The PDK used here is IHP SG13G2 with a modified .lib file: the timing, capacitance and power values were changed, while the .lef, .gds and wire RC files are unchanged. All results below are for the modified .lib, and differ from what the original PDK gives.

===== src/rtl/pipe_pkg.sv =====
`default_nettype none
// ============================================================================
// Module   : pipe_pkg
// Brief    : Shared pipeline types and constants (IF/ID payload layout, NOP).
// Revision : 1.0
// ============================================================================
package pipe_pkg;

    localparam logic [31:0] NOP_INSTR = 32'h0000_0013;

    typedef struct packed {
        logic [31:0] instr;
        logic [31:0] pc;
        logic [31:0] pc_plus4;
    } if_id_t;

    localparam int IF_ID_W = $bits(if_id_t);

endpackage
`default_nettype wire


===== src/rtl/pipe_skid_buf.sv =====
`default_nettype none
// ============================================================================
// Module   : pipe_skid_buf
// Brief    : Single skid entry plus source mux feeding the main stage register.
// Revision : 1.0
// ============================================================================
module pipe_skid_buf #(
    parameter int               WIDTH  = 96,
    parameter logic [WIDTH-1:0] BUBBLE = '0
) (
    input  logic             clk,
    input  logic             rst_n,
    input  logic             flush,
    input  logic             load,
    input  logic             drain,
    input  logic [WIDTH-1:0] in_data,
    output logic             skid_valid,
    output logic [WIDTH-1:0] skid_data,
    output logic [WIDTH-1:0] next_data
);

    logic             r_valid;
    logic [WIDTH-1:0] r_data;

    // load and drain are exclusive: load needs a blocked main entry, drain a free one
    always_ff @(posedge clk or negedge rst_n) begin
        if (!rst_n) begin
            r_valid <= 1'b0;
            r_data  <= BUBBLE;
        end else if (flush) begin
            r_valid <= 1'b0;
            r_data  <= BUBBLE;
        end else if (load) begin
            r_valid <= 1'b1;
            r_data  <= in_data;
        end else if (drain) begin
            r_valid <= 1'b0;
        end
    end

    assign skid_valid = r_valid;
    assign skid_data  = r_data;
    assign next_data  = r_valid ? r_data : in_data;

endmodule
`default_nettype wire


===== src/rtl/pipe_stage_elastic.sv =====
`default_nettype none
// ============================================================================
// Module   : pipe_stage_elastic
// Brief    : Elastic valid/ready pipeline register with flush, optional skid
//            entry and saturating stall-cycle counter.
// Revision : 1.0
// ============================================================================
module pipe_stage_elastic
    import pipe_pkg::*;
#(
    parameter int               WIDTH  = IF_ID_W,
    parameter logic [WIDTH-1:0] BUBBLE = '0,
    parameter int               SKID   = 1,
    parameter int               CNT_W  = 16
) (
    input  logic             clk,
    input  logic             rst_n,
    input  logic             in_valid,
    output logic             in_ready,
    input  logic [WIDTH-1:0] in_data,
    input  logic             stall,
    input  logic             flush,
    output logic             out_valid,
    input  logic             out_ready,
    output logic [WIDTH-1:0] out_data,
    output logic [1:0]       occupancy,
    output logic [CNT_W-1:0] stall_cnt
);

    localparam logic [CNT_W-1:0] c_cnt_max = '1;

    logic             r_out_valid;
    logic [WIDTH-1:0] r_out_data;
    logic [CNT_W-1:0] r_stall_cnt;

    logic             w_adv;
    logic             w_acc;
    logic             w_main_free;
    logic             w_fill;
    logic             w_in_ready;
    logic             w_skid_valid;
    logic [WIDTH-1:0] w_next_data;

    // flush overrides a stall, so a downstream handshake in that cycle still consumes
    assign w_adv       = r_out_valid & out_ready & (~stall | flush);
    assign w_acc       = in_valid & w_in_ready;
    assign w_main_free = ~r_out_valid | w_adv;
    assign w_fill      = w_skid_valid | w_acc;

    generate
        if (SKID != 0) begin : g_skid
            logic [WIDTH-1:0] w_skid_data;

            pipe_skid_buf #(
                .WIDTH  (WIDTH),
                .BUBBLE (BUBBLE)
            ) u_skid (
                .clk        (clk),
                .rst_n      (rst_n),
                .flush      (flush),
                .load       (w_acc & ~w_main_free),
                .drain      (w_skid_valid & w_main_free),
                .in_data    (in_data),
                .skid_valid (w_skid_valid),
                .skid_data  (w_skid_data),
                .next_data  (w_next_data)
            );

            assign w_in_ready = ~w_skid_valid;
        end else begin : g_no_skid
            assign w_skid_valid = 1'b0;
            assign w_next_data  = in_data;
            assign w_in_ready   = w_main_free;
        end
    endgenerate

    // out_data is rewritten to BUBBLE in the same update that clears out_valid
    always_ff @(posedge clk or negedge rst_n) begin
        if (!rst_n) begin
            r_out_valid <= 1'b0;
            r_out_data  <= BUBBLE;
        end else if (flush) begin
            r_out_valid <= 1'b0;
            r_out_data  <= BUBBLE;
        end else if (w_main_free) begin
            if (w_fill) begin
                r_out_valid <= 1'b1;
                r_out_data  <= w_next_data;
            end else begin
                r_out_valid <= 1'b0;
                r_out_data  <= BUBBLE;
            end
        end
    end

    always_ff @(posedge clk or negedge rst_n) begin
        if (!rst_n) begin
            r_stall_cnt <= '0;
        end else if (r_out_valid && !w_adv && (r_stall_cnt != c_cnt_max)) begin
            r_stall_cnt <= r_stall_cnt + 1'b1;
        end
    end

    assign in_ready  = w_in_ready;
    assign out_valid = r_out_valid;
    assign out_data  = r_out_data;
    assign occupancy = {1'b0, r_out_valid} + {1'b0, w_skid_valid};
    assign stall_cnt = r_stall_cnt;

endmodule
`default_nettype wire


===== config.mk =====
export PLATFORM = ihp-sg13g2
export DESIGN_NAME = pipe_stage_elastic
export DESIGN_NICKNAME = d
export VERILOG_FILES = /design/src/rtl/pipe_pkg.sv /design/src/rtl/pipe_skid_buf.sv /design/src/rtl/pipe_stage_elastic.sv
export SDC_FILE = /design/constraint.sdc
export NUM_CORES = 1
export LEC_CHECK = 0
export BUFFER_PORTS_ARGS = -buffer_cell sg13g2_buf_2
export CORE_MARGIN = 20
export CORE_UTILIZATION = 40
export CTS_BUF_LIST = sg13g2_buf_4
export CTS_CLUSTER_SIZE = 6
export DETAILED_ROUTE_END_ITERATION = 12
export LIB_FILES = /design/modified/sg13g2_stdcell_typ_1p20V_25C.lib
export PLACE_DENSITY = 0.7
export SYNTH_ARGS = -nofsm -noshare
export SYNTH_HDL_FRONTEND = slang
export SYNTH_SLANG_ARGS = --single-unit
export TNS_END_PERCENT = 100

===== constraint.sdc =====
create_clock -name clk -period 0.8 [get_ports clk]
set_input_delay 0.08 -clock clk [delete_from_list [all_inputs] [get_ports clk]]
set_output_delay 0.08 -clock clk [all_outputs]
set_load 0.02 [all_outputs]

===== ihp-sg13g2_excerpts/config.mk =====
# Excerpt of ihp-sg13g2/config.mk
# A value set with ?= is a default, which the design's own settings replace.
export DONT_USE_CELLS += \
sg13g2_lgcp_1 \
sg13g2_sighold \
sg13g2_slgcp_1 \
sg13g2_dfrbp_2
export CORE_MARGIN ?= 17.5
export PLACE_DENSITY ?= 0.65
export MIN_ROUTING_LAYER    ?= Metal2
export MAX_ROUTING_LAYER    ?= Metal5

===== ihp-sg13g2_excerpts/tech.lef =====
# Excerpt of ihp-sg13g2/lef/sg13g2_tech.lef
LAYER Metal2
  TYPE ROUTING ;
  DIRECTION VERTICAL ;
  PITCH 0.48 ;
  WIDTH 0.20 ;
END Metal2
LAYER Metal3
  TYPE ROUTING ;
  DIRECTION HORIZONTAL ;
  PITCH 0.42 ;
  WIDTH 0.20 ;
END Metal3
LAYER Metal4
  TYPE ROUTING ;
  DIRECTION VERTICAL ;
  PITCH 0.48 ;
  WIDTH 0.20 ;
END Metal4
LAYER Metal5
  TYPE ROUTING ;
  DIRECTION HORIZONTAL ;
  PITCH 0.42 ;
  WIDTH 0.20 ;
END Metal5
# Excerpt of ihp-sg13g2/lef/sg13g2_stdcell.lef
SITE CoreSite
  CLASS CORE ;
  SIZE 0.48 BY 3.78 ;
END CoreSite

===== ihp-sg13g2_excerpts/setRC.tcl =====
# Excerpt of ihp-sg13g2/setRC.tcl
# Resistance in kohm and capacitance in pF, per um of wire. Final timing uses extracted values instead.
set_layer_rc -layer Metal2 -resistance 2.53519E-03 -capacitance 1.69121E-04
set_layer_rc -layer Metal3 -resistance 1.54329E-03 -capacitance 1.82832E-04
set_layer_rc -layer Metal4 -resistance 6.31424E-04 -capacitance 1.66454E-04
set_layer_rc -layer Metal5 -resistance 6.84051E-04 -capacitance 8.57431E-05
set_wire_rc -signal -resistance 2.07259E-03 -capacitance 1.73072E-04
set_wire_rc -clock -resistance 2.48603E-03 -capacitance 1.44812E-04

===== ihp-sg13g2_excerpts/modified/cells.lib =====
/* Modified .lib (not the original IHP SG13G2 values) */
/* An excerpt, not the whole library; the values are the modified ones that the flow read. Cells:
   for some kinds of gate, the type with the most instances after synthesis of run 1. Some cells of
   the worst setup path after synthesis of run 1 are included. Delay tables are given for some arcs
   of that path, cut to the rows and columns near its slews and loads. Where several tables fit an
   arc's edges, the slowest sets its delay; tables that set no delay on this path are left out.
   Further tables are examples, with their first few index points only. Everything else is left out.
   */
/* /design/modified/sg13g2_stdcell_typ_1p20V_25C.lib (modified) */
library (sg13g2_stdcell_typ_1p20V_25C) {
  delay_model : table_lookup;
  capacitive_load_unit (1,pf);
  leakage_power_unit : "1pW";
  time_unit : "1ns";
  voltage_unit : "1V";
  nom_voltage : 1.2;
  power_lut_template (POWER_7x7ds1) {
    variable_1 : input_transition_time;
    variable_2 : total_output_net_capacitance;
  }
  lu_table_template (TIMING_DELAY_7x7ds1) {
    variable_1 : input_net_transition;
    variable_2 : total_output_net_capacitance;
  }
  power_lut_template (passive_POWER_7x1ds1) {
    variable_1 : input_transition_time;
  }
  cell (sg13g2_a21o_1) {
    area : 12.7008;
    pin (X) {
      direction : "output";
      function : "((A1*A2)+B1)";
      max_capacitance : 0.3;
      timing () {
        related_pin : "B1";
        timing_sense : positive_unate;
        timing_type : combinational;
        when : "(A1 * !A2)";
        cell_fall (TIMING_DELAY_7x7ds1) {
          index_1 ("0.0186, 0.0966");
          index_2 ("0.001, 0.0234, 0.039");
          values ( \
            "0.0712108, 0.122255, 0.150654", \
            "0.0968145, 0.148153, 0.176803" \
          );
        }
      }
    }
    pin (A1) {
      direction : "input";
      capacitance : 0.00279911;
    }
    pin (A2) {
      direction : "input";
      capacitance : 0.00289156;
    }
    pin (B1) {
      direction : "input";
      capacitance : 0.00271058;
    }
  }
  cell (sg13g2_a21oi_1) {
    area : 9.072;
    cell_leakage_power : 108.753;
    pin (Y) {
      direction : "output";
      function : "!((A1*A2)+B1)";
      max_capacitance : 0.3;
    }
    pin (A1) {
      direction : "input";
      capacitance : 0.00310434;
    }
    pin (A2) {
      direction : "input";
      capacitance : 0.00314097;
    }
    pin (B1) {
      direction : "input";
      capacitance : 0.00296464;
    }
  }
  cell (sg13g2_and2_1) {
    area : 9.072;
    cell_leakage_power : 172.013;
    pin (X) {
      direction : "output";
      function : "(A*B)";
      max_capacitance : 0.3;
      timing () {
        related_pin : "A";
        timing_sense : positive_unate;
        timing_type : combinational;
        cell_rise (TIMING_DELAY_7x7ds1) {
          index_1 ("0.0186, 0.0966, 0.174");
          index_2 ("0.001, 0.0234");
          values ( \
            "0.0623196, 0.126977", \
            "0.092578, 0.15815", \
            "0.112434, 0.178783" \
          );
        }
      }
    }
    pin (A) {
      direction : "input";
      capacitance : 0.00302565;
    }
    pin (B) {
      direction : "input";
      capacitance : 0.00301798;
    }
  }
  cell (sg13g2_buf_1) {
    area : 7.2576;
    cell_leakage_power : 109.214;
    pin (X) {
      direction : "output";
      function : "A";
      max_capacitance : 0.3;
    }
    pin (A) {
      direction : "input";
      capacitance : 0.00208232;
    }
  }
  cell (sg13g2_buf_8) {
    area : 23.5872;
    pin (X) {
      direction : "output";
      function : "A";
      max_capacitance : 2.4;
      timing () {
        related_pin : "A";
        timing_sense : positive_unate;
        timing_type : combinational;
        cell_rise (TIMING_DELAY_7x7ds1) {
          index_1 ("0.0186, 0.0966");
          index_2 ("0.001, 0.1872, 0.312");
          values ( \
            "0.0514008, 0.118414, 0.158772", \
            "0.0861842, 0.154279, 0.1945" \
          );
        }
      }
    }
    pin (A) {
      direction : "input";
      capacitance : 0.00788052;
    }
  }
  cell (sg13g2_dfrbpq_1) {
    area : 48.9888;
    cell_leakage_power : 592.199;
    pin (Q) {
      direction : "output";
      function : "IQ";
      max_capacitance : 0.3;
      timing () {
        related_pin : "CLK";
        timing_sense : non_unate;
        timing_type : rising_edge;
        cell_rise (TIMING_DELAY_7x7ds1) {
          index_1 ("0.0186, 0.0966");
          index_2 ("0.001, 0.0234, 0.039");
          values ( \
            "0.106292, 0.150658, 0.180113", \
            "0.13184, 0.176597, 0.206131" \
          );
        }
      }
    }
    pin (CLK) {
      direction : "input";
      capacitance : 0.00282507;
      internal_power () {
        rise_power (passive_POWER_7x1ds1) {
          index_1 ("0.0186, 0.0966, 0.174");
          values ( \
            "0.00983165, 0.00948784, 0.00951134" \
          );
        }
      }
    }
    pin (D) {
      direction : "input";
      capacitance : 0.00144801;
    }
    pin (RESET_B) {
      direction : "input";
      capacitance : 0.00518839;
    }
    ff (IQ,IQN) {
      clear : "RESET_B'";
      clocked_on : "CLK";
      next_state : "D";
    }
  }
  cell (sg13g2_inv_1) {
    area : 5.4432;
    cell_leakage_power : 70.5636;
    pin (Y) {
      direction : "output";
      function : "!(A)";
      max_capacitance : 0.3;
      timing () {
        related_pin : "A";
        timing_sense : negative_unate;
        timing_type : combinational;
        cell_rise (TIMING_DELAY_7x7ds1) {
          index_1 ("0.0186, 0.0966");
          index_2 ("0.001, 0.0234, 0.039");
          values ( \
            "0.024472, 0.101027, 0.152483", \
            "0.0474017, 0.151581, 0.205087" \
          );
        }
      }
    }
    pin (A) {
      direction : "input";
      capacitance : 0.0025807;
    }
  }
  cell (sg13g2_mux2_1) {
    area : 18.144;
    cell_leakage_power : 310.387;
    pin (X) {
      direction : "output";
      function : "(!S*A0)+(S*A1)";
      max_capacitance : 0.3;
      timing () {
        related_pin : "S";
        timing_sense : negative_unate;
        timing_type : combinational;
        when : "(A0 * !A1)";
        cell_fall (TIMING_DELAY_7x7ds1) {
          index_1 ("0.0966, 0.174");
          index_2 ("0.001, 0.0234");
          values ( \
            "0.132434, 0.183258", \
            "0.148815, 0.199548" \
          );
        }
      }
    }
    pin (A0) {
      direction : "input";
      capacitance : 0.00291958;
    }
    pin (A1) {
      direction : "input";
      capacitance : 0.00302884;
    }
    pin (S) {
      direction : "input";
      capacitance : 0.00530283;
    }
  }
  cell (sg13g2_nand2_1) {
    area : 7.2576;
    cell_leakage_power : 77.1833;
    pin (Y) {
      direction : "output";
      function : "!(A*B)";
      max_capacitance : 0.3;
      internal_power () {
        related_pin : "B";
        rise_power (POWER_7x7ds1) {
          index_1 ("0.0186, 0.0966");
          index_2 ("0.001, 0.0234");
          values ( \
            "0.00151534, 0.00162995", \
            "0.00139683, 0.0015242" \
          );
        }
      }
    }
    pin (A) {
      direction : "input";
      capacitance : 0.00320338;
    }
    pin (B) {
      direction : "input";
      capacitance : 0.00330571;
    }
  }
  cell (sg13g2_nand4_1) {
    area : 10.8864;
    pin (Y) {
      direction : "output";
      function : "!(A*B*C*D)";
      max_capacitance : 0.3;
      timing () {
        related_pin : "B";
        timing_sense : negative_unate;
        timing_type : combinational;
        cell_fall (TIMING_DELAY_7x7ds1) {
          index_1 ("0.0186, 0.0966");
          index_2 ("0.001, 0.0234");
          values ( \
            "0.061252, 0.21431", \
            "0.0835099, 0.241853" \
          );
        }
      }
    }
    pin (A) {
      direction : "input";
      capacitance : 0.00318684;
    }
    pin (B) {
      direction : "input";
      capacitance : 0.00334148;
    }
    pin (C) {
      direction : "input";
      capacitance : 0.00336227;
    }
    pin (D) {
      direction : "input";
      capacitance : 0.00332927;
    }
  }
  cell (sg13g2_nor2_1) {
    area : 7.2576;
    cell_leakage_power : 67.168;
    pin (Y) {
      direction : "output";
      function : "!(A+B)";
      max_capacitance : 0.3;
    }
    pin (A) {
      direction : "input";
      capacitance : 0.0031319;
    }
    pin (B) {
      direction : "input";
      capacitance : 0.00300663;
    }
  }
  cell (sg13g2_nor4_1) {
    area : 10.8864;
    pin (Y) {
      direction : "output";
      function : "!(A+B+C+D)";
      max_capacitance : 0.3;
      timing () {
        related_pin : "B";
        timing_sense : negative_unate;
        timing_type : combinational;
        cell_rise (TIMING_DELAY_7x7ds1) {
          index_1 ("0.0186, 0.0966, 0.174");
          index_2 ("0.001, 0.0234, 0.039");
          values ( \
            "0.113192, 0.385372, 0.572279", \
            "0.138756, 0.412189, 0.599707", \
            "0.155851, 0.433613, 0.621524" \
          );
        }
      }
    }
    pin (A) {
      direction : "input";
      capacitance : 0.00307635;
    }
    pin (B) {
      direction : "input";
      capacitance : 0.00309309;
    }
    pin (C) {
      direction : "input";
      capacitance : 0.0030615;
    }
    pin (D) {
      direction : "input";
      capacitance : 0.00291757;
    }
  }
  cell (sg13g2_o21ai_1) {
    area : 9.072;
    cell_leakage_power : 131.706;
    pin (Y) {
      direction : "output";
      function : "!((A1+A2)*B1)";
      max_capacitance : 0.3;
      timing () {
        related_pin : "A1";
        timing_sense : negative_unate;
        timing_type : combinational;
        cell_rise (TIMING_DELAY_7x7ds1) {
          index_1 ("0.0186, 0.0966");
          index_2 ("0.001, 0.0234");
          values ( \
            "0.0675099, 0.225863", \
            "0.0963018, 0.258592" \
          );
        }
      }
      internal_power () {
        related_pin : "B1";
        rise_power (POWER_7x7ds1) {
          index_1 ("0.0186, 0.0966");
          index_2 ("0.001, 0.0234, 0.039");
          values ( \
            "0.0019678, 0.00256453, 0.00255567", \
            "0.00178959, 0.00229028, 0.00233556" \
          );
        }
      }
    }
    pin (A1) {
      direction : "input";
      capacitance : 0.00320297;
    }
    pin (A2) {
      direction : "input";
      capacitance : 0.00317357;
    }
    pin (B1) {
      direction : "input";
      capacitance : 0.00304915;
    }
  }
  cell (sg13g2_or2_1) {
    area : 9.072;
    cell_leakage_power : 86.1713;
    pin (X) {
      direction : "output";
      function : "(A+B)";
      max_capacitance : 0.3;
      timing () {
        related_pin : "A";
        timing_sense : positive_unate;
        timing_type : combinational;
        cell_rise (TIMING_DELAY_7x7ds1) {
          index_1 ("0.0186, 0.0966, 0.174");
          index_2 ("0.001, 0.0234, 0.039");
          values ( \
            "0.037202, 0.0807451, 0.109411", \
            "0.0617301, 0.105618, 0.134319", \
            "0.077548, 0.12201, 0.150684" \
          );
        }
      }
    }
    pin (A) {
      direction : "input";
      capacitance : 0.00199969;
    }
    pin (B) {
      direction : "input";
      capacitance : 0.00186067;
    }
  }
  cell (sg13g2_xnor2_1) {
    area : 14.5152;
    cell_leakage_power : 122.703;
    pin (Y) {
      direction : "output";
      function : "!(A^B)";
      max_capacitance : 0.3;
      timing () {
        related_pin : "A";
        timing_sense : non_unate;
        timing_type : combinational;
        cell_rise (TIMING_DELAY_7x7ds1) {
          index_1 ("0.0186, 0.0966, 0.174");
          index_2 ("0.001, 0.0234");
          values ( \
            "0.0462367, 0.158453", \
            "0.0696471, 0.185796", \
            "0.0841901, 0.209412" \
          );
        }
      }
    }
    pin (A) {
      direction : "input";
      capacitance : 0.00466609;
    }
    pin (B) {
      direction : "input";
      capacitance : 0.0042233;
    }
  }
}

The following results are with the modified .lib, not the original.
# [Cells and area after synthesis of run 1, for the excerpt's cell types]
[synth_cells_by_type] cell="dfrbpq_1" n=210 total_area_um2=10287.6
[synth_cells_by_type] cell="nand2_1" n=201 total_area_um2=1458.8
[synth_cells_by_type] cell="nor2_1" n=197 total_area_um2=1429.7
[synth_cells_by_type] cell="o21ai_1" n=192 total_area_um2=1741.8
[synth_cells_by_type] cell="a21oi_1" n=107 total_area_um2=970.7
[synth_cells_by_type] cell="buf_1" n=42 total_area_um2=304.8
[synth_cells_by_type] cell="buf_8" n=29 total_area_um2=684.0
[synth_cells_by_type] cell="mux2_1" n=5 total_area_um2=90.7
[synth_cells_by_type] cell="inv_1" n=5 total_area_um2=27.2
[synth_cells_by_type] cell="nand4_1" n=4 total_area_um2=43.5
[synth_cells_by_type] cell="xnor2_1" n=3 total_area_um2=43.5
[synth_cells_by_type] cell="a21o_1" n=3 total_area_um2=38.1
[synth_cells_by_type] cell="and2_1" n=3 total_area_um2=27.2
[synth_cells_by_type] cell="nor4_1" n=2 total_area_um2=21.8
[synth_cells_by_type] cell="or2_1" n=1 total_area_um2=9.1
[synth_cells_by_type] cell="types not in the excerpt (15)" n=277 total_area_um2=2696.2
[synth_cells_by_type] cell="all cells" n=1281 total_area_um2=19874.9

# [Worst setup path after synthesis of run 1, arc by arc]
# Ideal clock, no wire load.
[synth_launch] path_type="register to register" launch_clk_at_ns=0.0000
[synth_path_arcs] cell="dfrbpq_1" arc="CLK -> Q" edges="rise -> rise" input_slew_ns=0.0000 load_cap_pF=0.0280 cell_delay_ns=0.1532 t_out_ns=0.1532
[synth_path_arcs] cell="buf_8" arc="A -> X" edges="rise -> rise" input_slew_ns=0.0827 load_cap_pF=0.0209 cell_delay_ns=0.0872 t_out_ns=0.2404
[synth_path_arcs] cell="nand4_1" arc="B -> Y" edges="rise -> fall" input_slew_ns=0.0247 load_cap_pF=0.0055 cell_delay_ns=0.0941 t_out_ns=0.3345
[synth_path_arcs] cell="a21o_1" arc="B1 -> X" edges="fall -> fall" input_slew_ns=0.0878 load_cap_pF=0.0033 cell_delay_ns=0.0991 t_out_ns=0.4336
[synth_path_arcs] cell="buf_4" arc="A -> X" edges="fall -> fall" input_slew_ns=0.0231 load_cap_pF=0.0217 cell_delay_ns=0.0726 t_out_ns=0.5062
[synth_path_arcs] cell="nor4_1" arc="B -> Y" edges="fall -> rise" input_slew_ns=0.0290 load_cap_pF=0.0054 cell_delay_ns=0.1695 t_out_ns=0.6757
[synth_path_arcs] cell="mux2_1" arc="S -> X" edges="rise -> fall" input_slew_ns=0.1590 load_cap_pF=0.0015 cell_delay_ns=0.1467 t_out_ns=0.8224
[synth_capture] arrival_time_ns=0.8224 required_time_ns=0.7188 slack_ns=-0.1036

The following results are with the modified .lib, not the original.
==> results of run 1 <==
==> layer usage <==
layer,share of wire (%),vias up,global-route usage [%]
Metal5,0.0096,-,0
Metal2,56,5295,24.3
Metal4,3.3,2,0.0880
Metal3,41,301,13.8
Metal1,-,5739,-
==> cell usage in the layout, fill, tap and decap left out, types with 2 or more instances in the layout <==
cell type / synthesis / final
buf_2: 37 / 261
buf_16: 0 / 52
xor2_1: 2 / 2
buf_8: 29 / 111
inv_1: 5 / 24
nor4_2: 1 / 3
nand2_1: 201 / 195
inv_2: 0 / 7
xnor2_1: 3 / 3
inv_4: 0 / 4
dlygate4sd3_1: 0 / 97
nor2_1: 197 / 129
nand4_1: 4 / 4
o21ai_1: 192 / 192
buf_4: 22 / 80
nand2b_2: 2 / 2
nor2b_2: 1 / 2
nor3_1: 99 / 46
dfrbpq_2: 0 / 7
buf_1: 42 / 120
dfrbpq_1: 210 / 203
a21oi_2: 0 / 4
a21o_2: 0 / 2
mux2_1: 5 / 5
nand3_1: 105 / 105
a21oi_1: 107 / 103
and2_1: 3 / 3
nand2_2: 0 / 6
nor3_2: 0 / 53
nor2_2: 0 / 68
==> cells in the mapped netlist <==
cell type / number
a21o_1: 3
a21oi_1: 107
a221oi_1: 1
a22oi_1: 1
and2_1: 3
and3_1: 1
and4_1: 2
buf_1: 42
buf_2: 37
buf_4: 22
buf_8: 29
dfrbpq_1: 210
inv_1: 5
mux2_1: 5
nand2_1: 201
nand2b_1: 1
nand2b_2: 2
nand3_1: 105
nand3b_1: 1
nand4_1: 4
nor2_1: 197
nor2b_1: 1
nor2b_2: 1
nor3_1: 99
nor4_1: 2
nor4_2: 1
o21ai_1: 192
or2_1: 1
xnor2_1: 3
xor2_1: 2
==> logic make-up (layout without fill, tap and decap cells) <==
kind of cell	after synthesis	after routing	synth area share (%)
xor+xnor	5	5	0.365
buf+inv	135	757	8.41
compound gates	304	304	14.0
flops	210	210	51.8
simple gates	622	622	25.0
mux	5	5	0.456
==> flip-flops by register name (all words and copies together) (netlist names) <==
name / count
out_valid: 1
g_skid.u_skid.skid_data: 96
g_skid.u_skid.skid_valid: 1
stall_cnt: 16
out_data: 96
==> worst max-delay path: cells and delay by family, from the launching register on <==
kind	cells	cell delay [ps]
AO/OA/AOI/OAI	1	80
buffers and inverters	6	460
flip-flops	1	150
AND/OR/NAND/NOR	2	180
==> what timing repair did <==
action | 4_1_cts | 5_1_grt
setup buffers | 16 | 32
cloned | 0 | 0
endpoints found under the hold margin | 168 | 7
pin swaps | 31 | 196
gates resized for setup | 101 | 303
endpoints found under the setup margin | 210 | 217
hold buffers | 96 | 1
==> final cells by class <==
type | instances | area [um2] | area share [%]
repair buffers | 664 | 10100 | 33.6
inverters | 5 | 41.7 | 0.139
multi-input cells | 936 | 8620 | 28.6
flip-flops and latches | 210 | 10300 | 34.2
clock buffers | 57 | 827 | 2.75
clock inverters | 31 | 201 | 0.669
==> worst paths after layout <==
check                                         endpoint  slack [ps]                         from  depth (start not counted)
max                        g_skid.u_skid.skid_data[23]        -140     g_skid.u_skid.skid_valid                          9
min in group asynchronous                 out_data[24]         370                        rst_n                          4
min reg2reg                g_skid.u_skid.skid_data[86]         220  g_skid.u_skid.skid_data[86]                          2
min                                        out_data[3]          70                        flush                          4
max in group asynchronous                 out_data[26]         160                        rst_n                          5
max reg2reg                g_skid.u_skid.skid_data[23]        -140     g_skid.u_skid.skid_valid                          9
==> power breakdown <==
| part | switching [uW] | internal (uW) |
|---|---|---|
| Sequential | 275 | 13400 |
| Clock | 2860 | 2340 |
| Combinational | 2250 | 2160 |
==> stage by stage <==
stage                     total power (uW)  utilization [%]  worst slack, ps  hold slack [ps]
final                                23300             61.7             -137             67.1
after global routing                 24100             61.7             -204             29.9
after CTS                            22500             56.0             -149             10.5
after detailed placement             16900             48.9             -278              217
after global placement               16800             48.9             -156              209
after floorplan                      15400                -            -39.2              146
==> flow_metrics.tcl, run 1 <==
set metrics [dict create \
    run_status "finished with violations" \
    violations "negative setup slack" \
    drc 0 \
    overflow 0 \
    maxCapViolCount 0 \
    cts_tree "done" \
    drt-total-wl_um 52000 \
    fillers 2435 \
    worstSetupPathType "reg -> reg" \
    critPathSlowestCell "dfrbpq_2" \
    postPlaceCellArea_um2 23900 \
    dr_wl_metal4_um 1710 \
    p_leak_uw 1.44 \
    worst_skew_pair.late_latency_ps 350 \
    area_growth_pct 51.6 \
    cts_buffers 52 \
    pin_count 218 \
    antenna_found_initial 0 \
    ys_ff_latch 210 \
    post-dp-hpwl_um 37100 \
    n_tap_cell 0 \
    dr_wl_metal3_um 21200 \
    ys_warn_count 1 \
    netlist.area_leader.share_pct 51.8 \
    min_period_over_period_pct 117 \
    vias_per_cell 5.96 \
    vias 11300 \
    drv_fanout 0 \
    ctsLongestPathBuffers 3 \
    fin_skew_ps 19.3 \
    rows 58 \
    stdcell_count 1903 \
    final_layout_size_suffix_gt1_share_pct 34.9 \
    worstPathCellList "buf_1 > buf_2 > buf_2 > nor2b_2 > buf_8 > buf_16 > buf_16 > nand3_1 > a21oi_1" \
    cts_max_level 3 \
    grtUsageTotal_pct 9.27 \
    synthTopCellsByArea "dfrbpq_1 52%, o21ai_1 8.8%, nand2_1 7.3%, nor2_1 7.2%, a21oi_1 4.9%" \
    finalNetCount 1971 \
    die_w_um 263 \
    die-area_um2 69100 \
    grt_pass1_wl_um 76600 \
    clkSlewWorstSetupHoldPaths_ps 50 \
    syn-num-nets 1383 \
    yosysTopAreaCell "dfrbpq_1" \
    initialDrtViolationCount 599 \
    wl_per_cell_um 27.3 \
    drv_slew 0 \
    p_per_area_nw_per_um2 772 \
    startpoint_type "flip-flop" \
    finalSetupViolations 195 \
    wl_metal2_um 29100 \
    core_area_um2 48800 \
    grt_max_degree 9 \
    fmax_mhz 1070 \
    crit_fanout 8 \
    slew_headroom_pct 90.3 \
    avgSynthCellArea_um2 15.5 \
    synth_cell_types 30 \
    period_minus_slack_ps 937 \
    rsz0062_at_grt "yes" \
    hold_violations 0 \
    synth_area_um2 19900 \
    place_inst 1675 \
    ir_drop_mv 9.01 \
    cts-root-buf "buf_4" \
    grt_pass1_vias 11300 \
    finalWorstSetupSlack_ps -137 \
    slowest_delay_ps 150 \
    synthCells 1281 \
    critPathCaptureType "flip-flop" \
    cp.required_ps 1060 \
    place_congestion 0.534 \
    hold_class "in -> reg" \
    dieHeight_um 263 \
    drt_pass1_iterations 5 \
    port_buffers 217 \
    start_util_pct 40.7 \
    tightest_slew_ps 242 \
    yosysSeqAreaShare_pct 51.8 \
    cp.arrival_ps 1200 \
    ant_nets 0 \
    final_area_um2 30100 \
    tns_ps -12340 \
    antenna_cells 0 \
    cts.sinks 210 \
]
Power figures use the tool's default switching activity.
==> inputs of run 2 (changes only) <==
- CORE_MARGIN: 20 -> 30
The following results are with the modified .lib, not the original.
==> run 2 against run 1 <==
The flow still finishes with violations (negative setup slack). Global-route usage down 0.89 points. Sequential share of layout area up 0.38 points. Register-to-register slack gained 40 ps. Die area is 16% higher. Clock-buffer cell count is the same. Clock power down 2%. Utilization shrank 0.57 points. Worst hold slack worse by 18 ps. Final area fell by 1.1%. Wire length increased by 2.4%. Combinational power is 1% lower. Critical path type is now reg -> out. Highest routed layer is now Metal4.
==> flow_metrics.tcl, run 2 (synthesized netlist as in run 1, its figures left out) <==
set metrics [dict create \
    final_layout_size_suffix_gt1_share_pct 32.8 \
    wl_metal2_um 29600 \
    regToRegSetupSlack_ps -100 \
    cts_buffers 51 \
    final_cell_mix "249 x buf_2, 205 x dfrbpq_1, 198 x nand2_1, 192 x o21ai_1, 167 x nor2_1" \
    core_area_um2 48700 \
    antenna_found_initial 0 \
    die_w_um 283 \
    finalPower_uw 23100 \
    finalNetCount 1942 \
    tightest_slew_ps 213 \
    min_from "flush" \
    slowest_delay_ps 150 \
    finalSetupViolations 183 \
    crit_fanout 2 \
    n_tap_cell 0 \
    p_leak_uw 1.45 \
    grt_max_degree 9 \
    timing.rr.end "out_data[92]" \
    p_per_area_nw_per_um2 775 \
    dieHeight_um 283 \
    finalWorstSetupSlack_ps -128 \
    path_buf_inv 3 \
    cp.required_ps 720 \
    clkSlewWorstSetupHoldPaths_ps 40 \
    dr_wl_metal4_um 1440 \
    grt_pass1_wl_um 79700 \
    worst_skew_pair.late_latency_ps 360 \
    grt_pass1_vias 11400 \
    drt-total-wl_um 53300 \
    fillers 2448 \
    period_minus_slack_ps 928 \
    ant_nets 0 \
    worst_path_most_repeated_cell "buf_16" \
    drc 0 \
    hold-path-cell-count 4 \
    rr_worst_depth 9 \
    run_status "finished with violations" \
    antenna_cells 0 \
    cp.arrival_ps 850 \
    hold_end "g_skid.u_skid.skid_data[27]" \
    startpoint_type "flip-flop" \
    maxCapViolCount 0 \
    overflow 0 \
    ir_drop_mv 27.2 \
    area_growth_pct 49.9 \
    rows 58 \
    fmax_mhz 1080 \
    worstSetupPathType "reg -> out" \
    hold_violations 0 \
    post-dp-hpwl_um 39500 \
    critPathCaptureType "primary output" \
    die-area_um2 80000 \
    drv_fanout 0 \
    final_common_cell "buf_2" \
    worst-path-stages 4 \
    dp_slack_ps -153 \
    worstPathCellList "buf_16 > buf_16 > xor2_1 > buf_4" \
    hold_class "in -> reg" \
    fin_skew_ps 25.4 \
    min_period_over_period_pct 116 \
    place_congestion 0.547 \
    violations "negative setup slack" \
    path_delay_family "buffers and inverters" \
    rsz0062_at_grt "yes" \
    vias 11100 \
    wl_per_cell_um 28.5 \
    pin_count 218 \
    drv_slew 0 \
    cts-root-buf "buf_4" \
    start_util_pct 40.8 \
    critPathSlowestCell "dfrbpq_2" \
    r2r-start "g_skid.u_skid.skid_valid" \
    vias_per_cell 5.94 \
    initialDrtViolationCount 661 \
    cts_tree "done" \
    slew_headroom_pct 91.5 \
    ctsLongestPathBuffers 3 \
    grtUsageTotal_pct 8.39 \
    cts.sinks 210 \
    drt_pass1_iterations 5 \
    cts_max_level 3 \
    dr_wl_metal3_um 22300 \
    hold_ws_ps 48.6 \
    port_buffers 217 \
]
run 2: changes by cell type in the layout (fill, tap and decap cells not counted), sizes merged:
cell | previous run | this run
buf | 624 | 596
inv | 36 | 29
run 2: worst max path at each step:
stage | startpoint | slack, ps | end
2_1_floorplan | stall_cnt[1] | -40 | stall_cnt[14]
3_3_place_gp | flush | -120 | out_data[43]
3_5_place_dp | flush | -150 | g_skid.u_skid.skid_data[90]
4_1_cts | g_skid.u_skid.skid_valid | -170 | occupancy[0]
5_1_grt | g_skid.u_skid.skid_valid | -220 | occupancy[0]
6_report | g_skid.u_skid.skid_valid | -130 | occupancy[0]
run 2: final cells by class:
class / count / area (um2) / share of cell area, %
multi-input cells: 936 / 8410 / 28.2
flip-flops and latches: 210 / 10300 / 34.6
inverters: 5 / 41.7 / 0.140
repair buffers: 636 / 10100 / 33.8
clock inverters: 24 / 143 / 0.481
clock buffers: 57 / 827 / 2.78
run 2: through the flow:
stage                     utilization, %  setup TNS, ps  instance area (um2)  cells
after floorplan                        -           -105                19900   1281
after global placement              49.0         -15660                23900   1658
after CTS                           57.9         -11020                28200   1854
after detailed placement            49.0         -20330                23900   1658
final                               61.1          -7270                29800   1868
after global routing                61.1         -19530                29800   1868
run 2: where the power goes:
part / internal (uW) / switching [uW]
clock: 2300 / 2780
combinational: 2140 / 2220
sequential: 13400 / 276
total: 17800 / 5280
run 2: tightest hold or removal path: stages:
cell and delay [ps]:
buf_2 70, buf_1 100, buf_8 100, a21oi_1 30
run 2: per-layer routing:
layer / GRT usage [%] / vias to the layer above / share of wire [%]
Metal5: 0 / - / 0
Metal4: 0.239 / 0 / 2.7
Metal3: 12.9 / 259 / 42
Metal2: 21.3 / 5168 / 56
Metal1: - / 5666 / -
run 2: what timing repair did:
action                                  in CTS  in global routing
pin swaps                                  192                205
endpoints found under the setup margin     212                224
setup buffers                               20                 18
hold endpoints to repair                   176                  0
resized for setup                          178                182
hold buffers                                97                  0
==> inputs of run 3 (changes only) <==
- CAP_MARGIN: unset -> 10
- RECOVER_POWER: unset -> 25
- TNS_END_PERCENT: 100 -> 20
The following results are with the modified .lib, not the original.
==> run 3 against run 2 <==
The run still ends with negative setup slack unresolved. Final cell count shrank 1.3%. Die area is the same. Worst hold slack lost 11 ps. Flip-flop and latch count is the same. Sequential power is essentially flat. Maximum frequency grew 1.0%. Largest power group unchanged. Sequential share of layout area grew 2.2 points. Via count shrank 1.4%.
==> flow_metrics.tcl, run 3 (synthesized netlist as in run 1, its figures left out) <==
set metrics [dict create \
    startpoint_type "flip-flop" \
    cts_buffers 51 \
    final_common_cell "buf_2" \
    clkSlewWorstSetupHoldPaths_ps 40 \
    hold-path-cell-count 5 \
    p_comb_share_pct 17.0 \
    dp_slack_ps -153 \
    grt_max_degree 9 \
    rsz0062_at_grt "yes" \
    hold_class "in -> reg" \
    ir_drop_mv 15.3 \
    final_cell_mix "267 x buf_2, 205 x dfrbpq_1, 199 x nand2_1, 192 x o21ai_1, 178 x nor2_1" \
    grt_pass1_vias 11300 \
    wl_per_cell_um 28.3 \
    internal-power_uw 17400 \
    final_area_um2 28000 \
    swShare_pct 22.9 \
    antenna_cells 0 \
    post-dp-hpwl_um 39500 \
    fillers 2588 \
    cp.required_ps 720 \
    run_status "finished with violations" \
    grt_pass1_wl_um 78700 \
    ant_nets 0 \
    core_area_um2 48700 \
    ctsLongestPathBuffers 3 \
    vias_per_cell 5.93 \
    worst_skew_pair.late_latency_ps 360 \
    finalWorstSetupSlack_ps -119 \
    overflow 0 \
    seq_power_share_pct 60.5 \
    worstSetupPathType "reg -> out" \
    maxCapViolCount 0 \
    clkPwrFrac_pct 22.5 \
    place_congestion 0.547 \
    min_period_over_period_pct 115 \
    drt_pass1_iterations 5 \
    cts_max_level 3 \
    hold_violations 0 \
    regToRegSetupSlack_ps -110 \
    critPathCaptureType "primary output" \
    drv_slew 0 \
    r2r-start "g_skid.u_skid.skid_valid" \
    cts_tree "done" \
    timing.rr.end "out_data[18]" \
    rr_worst_depth 9 \
    pin_count 218 \
    p_leak_uw 1.51 \
    die-area_um2 80000 \
    die_w_um 283 \
    final_layout_size_suffix_gt1_share_pct 30.7 \
    finalSetupViolations 234 \
    dieHeight_um 283 \
    power_switching_uw 5160 \
    start_util_pct 40.8 \
    p_per_area_nw_per_um2 804 \
    cts.sinks 210 \
    violations "negative setup slack" \
    tightest_slew_ps 249 \
    fmax_mhz 1090 \
    drt-total-wl_um 52100 \
    grtUsageTotal_pct 8.28 \
    initialDrtViolationCount 634 \
    antenna_found_initial 0 \
    drv_fanout 0 \
    period_minus_slack_ps 919 \
    n_tap_cell 0 \
    vias 10900 \
    area_growth_pct 40.9 \
    port_buffers 217 \
    cp.arrival_ps 840 \
    drc 0 \
    finalNetCount 1917 \
    fin_skew_ps 25.7 \
    postPlaceCellArea_um2 23900 \
    cts-root-buf "buf_4" \
    slew_headroom_pct 90.1 \
    min_from "out_ready" \
    rows 58 \
    crit_fanout 2 \
    hold_end "stall_cnt[7]" \
]
[run 3: metrics by stage]
stage / total power (uW) / util, % / instances / TNS (ps) / hold WS (ps)
detailed placement: 16900 / 49.0 / 1658 / -20330 / 216
finish: 22500 / 57.5 / 1843 / -9120 / 37.5
global route: 23400 / 57.5 / 1843 / -27060 / 27.3
CTS: 22300 / 55.9 / 1842 / -7340 / 14.3
floorplan: 15400 / - / 1281 / -105 / 146
global placement: 16900 / 49.0 / 1658 / -15660 / 213
[run 3: worst max path at each step]
stage	end	slack, ps	cells after the start	from
after floorplan	stall_cnt[14]	-40	6	stall_cnt[1]
after global placement	out_data[43]	-120	8	flush
after detailed placement	g_skid.u_skid.skid_data[90]	-150	8	flush
after CTS	occupancy[0]	-170	4	g_skid.u_skid.skid_valid
after global routing	occupancy[0]	-210	4	g_skid.u_skid.skid_valid
final	occupancy[0]	-120	4	g_skid.u_skid.skid_valid
[run 3: critical path, stage by stage, from the launching register on]
cell and delay, ps:
dfrbpq_2 150, buf_16 70, buf_16 50, xor2_1 100
buf_4 130
[run 3: cell type report]
type / instances / area, um2 / area share, %
clock buffer: 57 / 827 / 2.95
clock inverter: 24 / 143 / 0.512
inverter: 5 / 41.7 / 0.149
multi-input combinational: 936 / 8340 / 29.8
sequential: 210 / 10300 / 36.8
timing repair buffer: 611 / 8360 / 29.9
[run 3: timing repair]
item                                    in CTS  in global routing
pin swaps                                  157                 73
hold buffers                                97                  0
setup buffers                                6                  2
cloned                                       0                  0
endpoints found under the setup margin     212                224
hold endpoints to repair                   178                  0
resized for setup                          102                119
[run 3: per-layer routing]
metal	vias up	wire [um]	global-route usage (%)
Metal1	5602	-	-
Metal2	5094	28400	20.8
Metal3	234	22200	12.8
Metal4	4	1500	0.329
Metal5	-	14	0
[run 3: power groups by stage]
stage               combinational [uW]  clock (uW)  sequential (uW)
finish                            3820        5070            13600
detailed placement                3170           0            13800
floorplan                         1440           0            14000
global route                      4150        5580            13700
CTS                               3640        5070            13600
global placement                  3130           0            13700
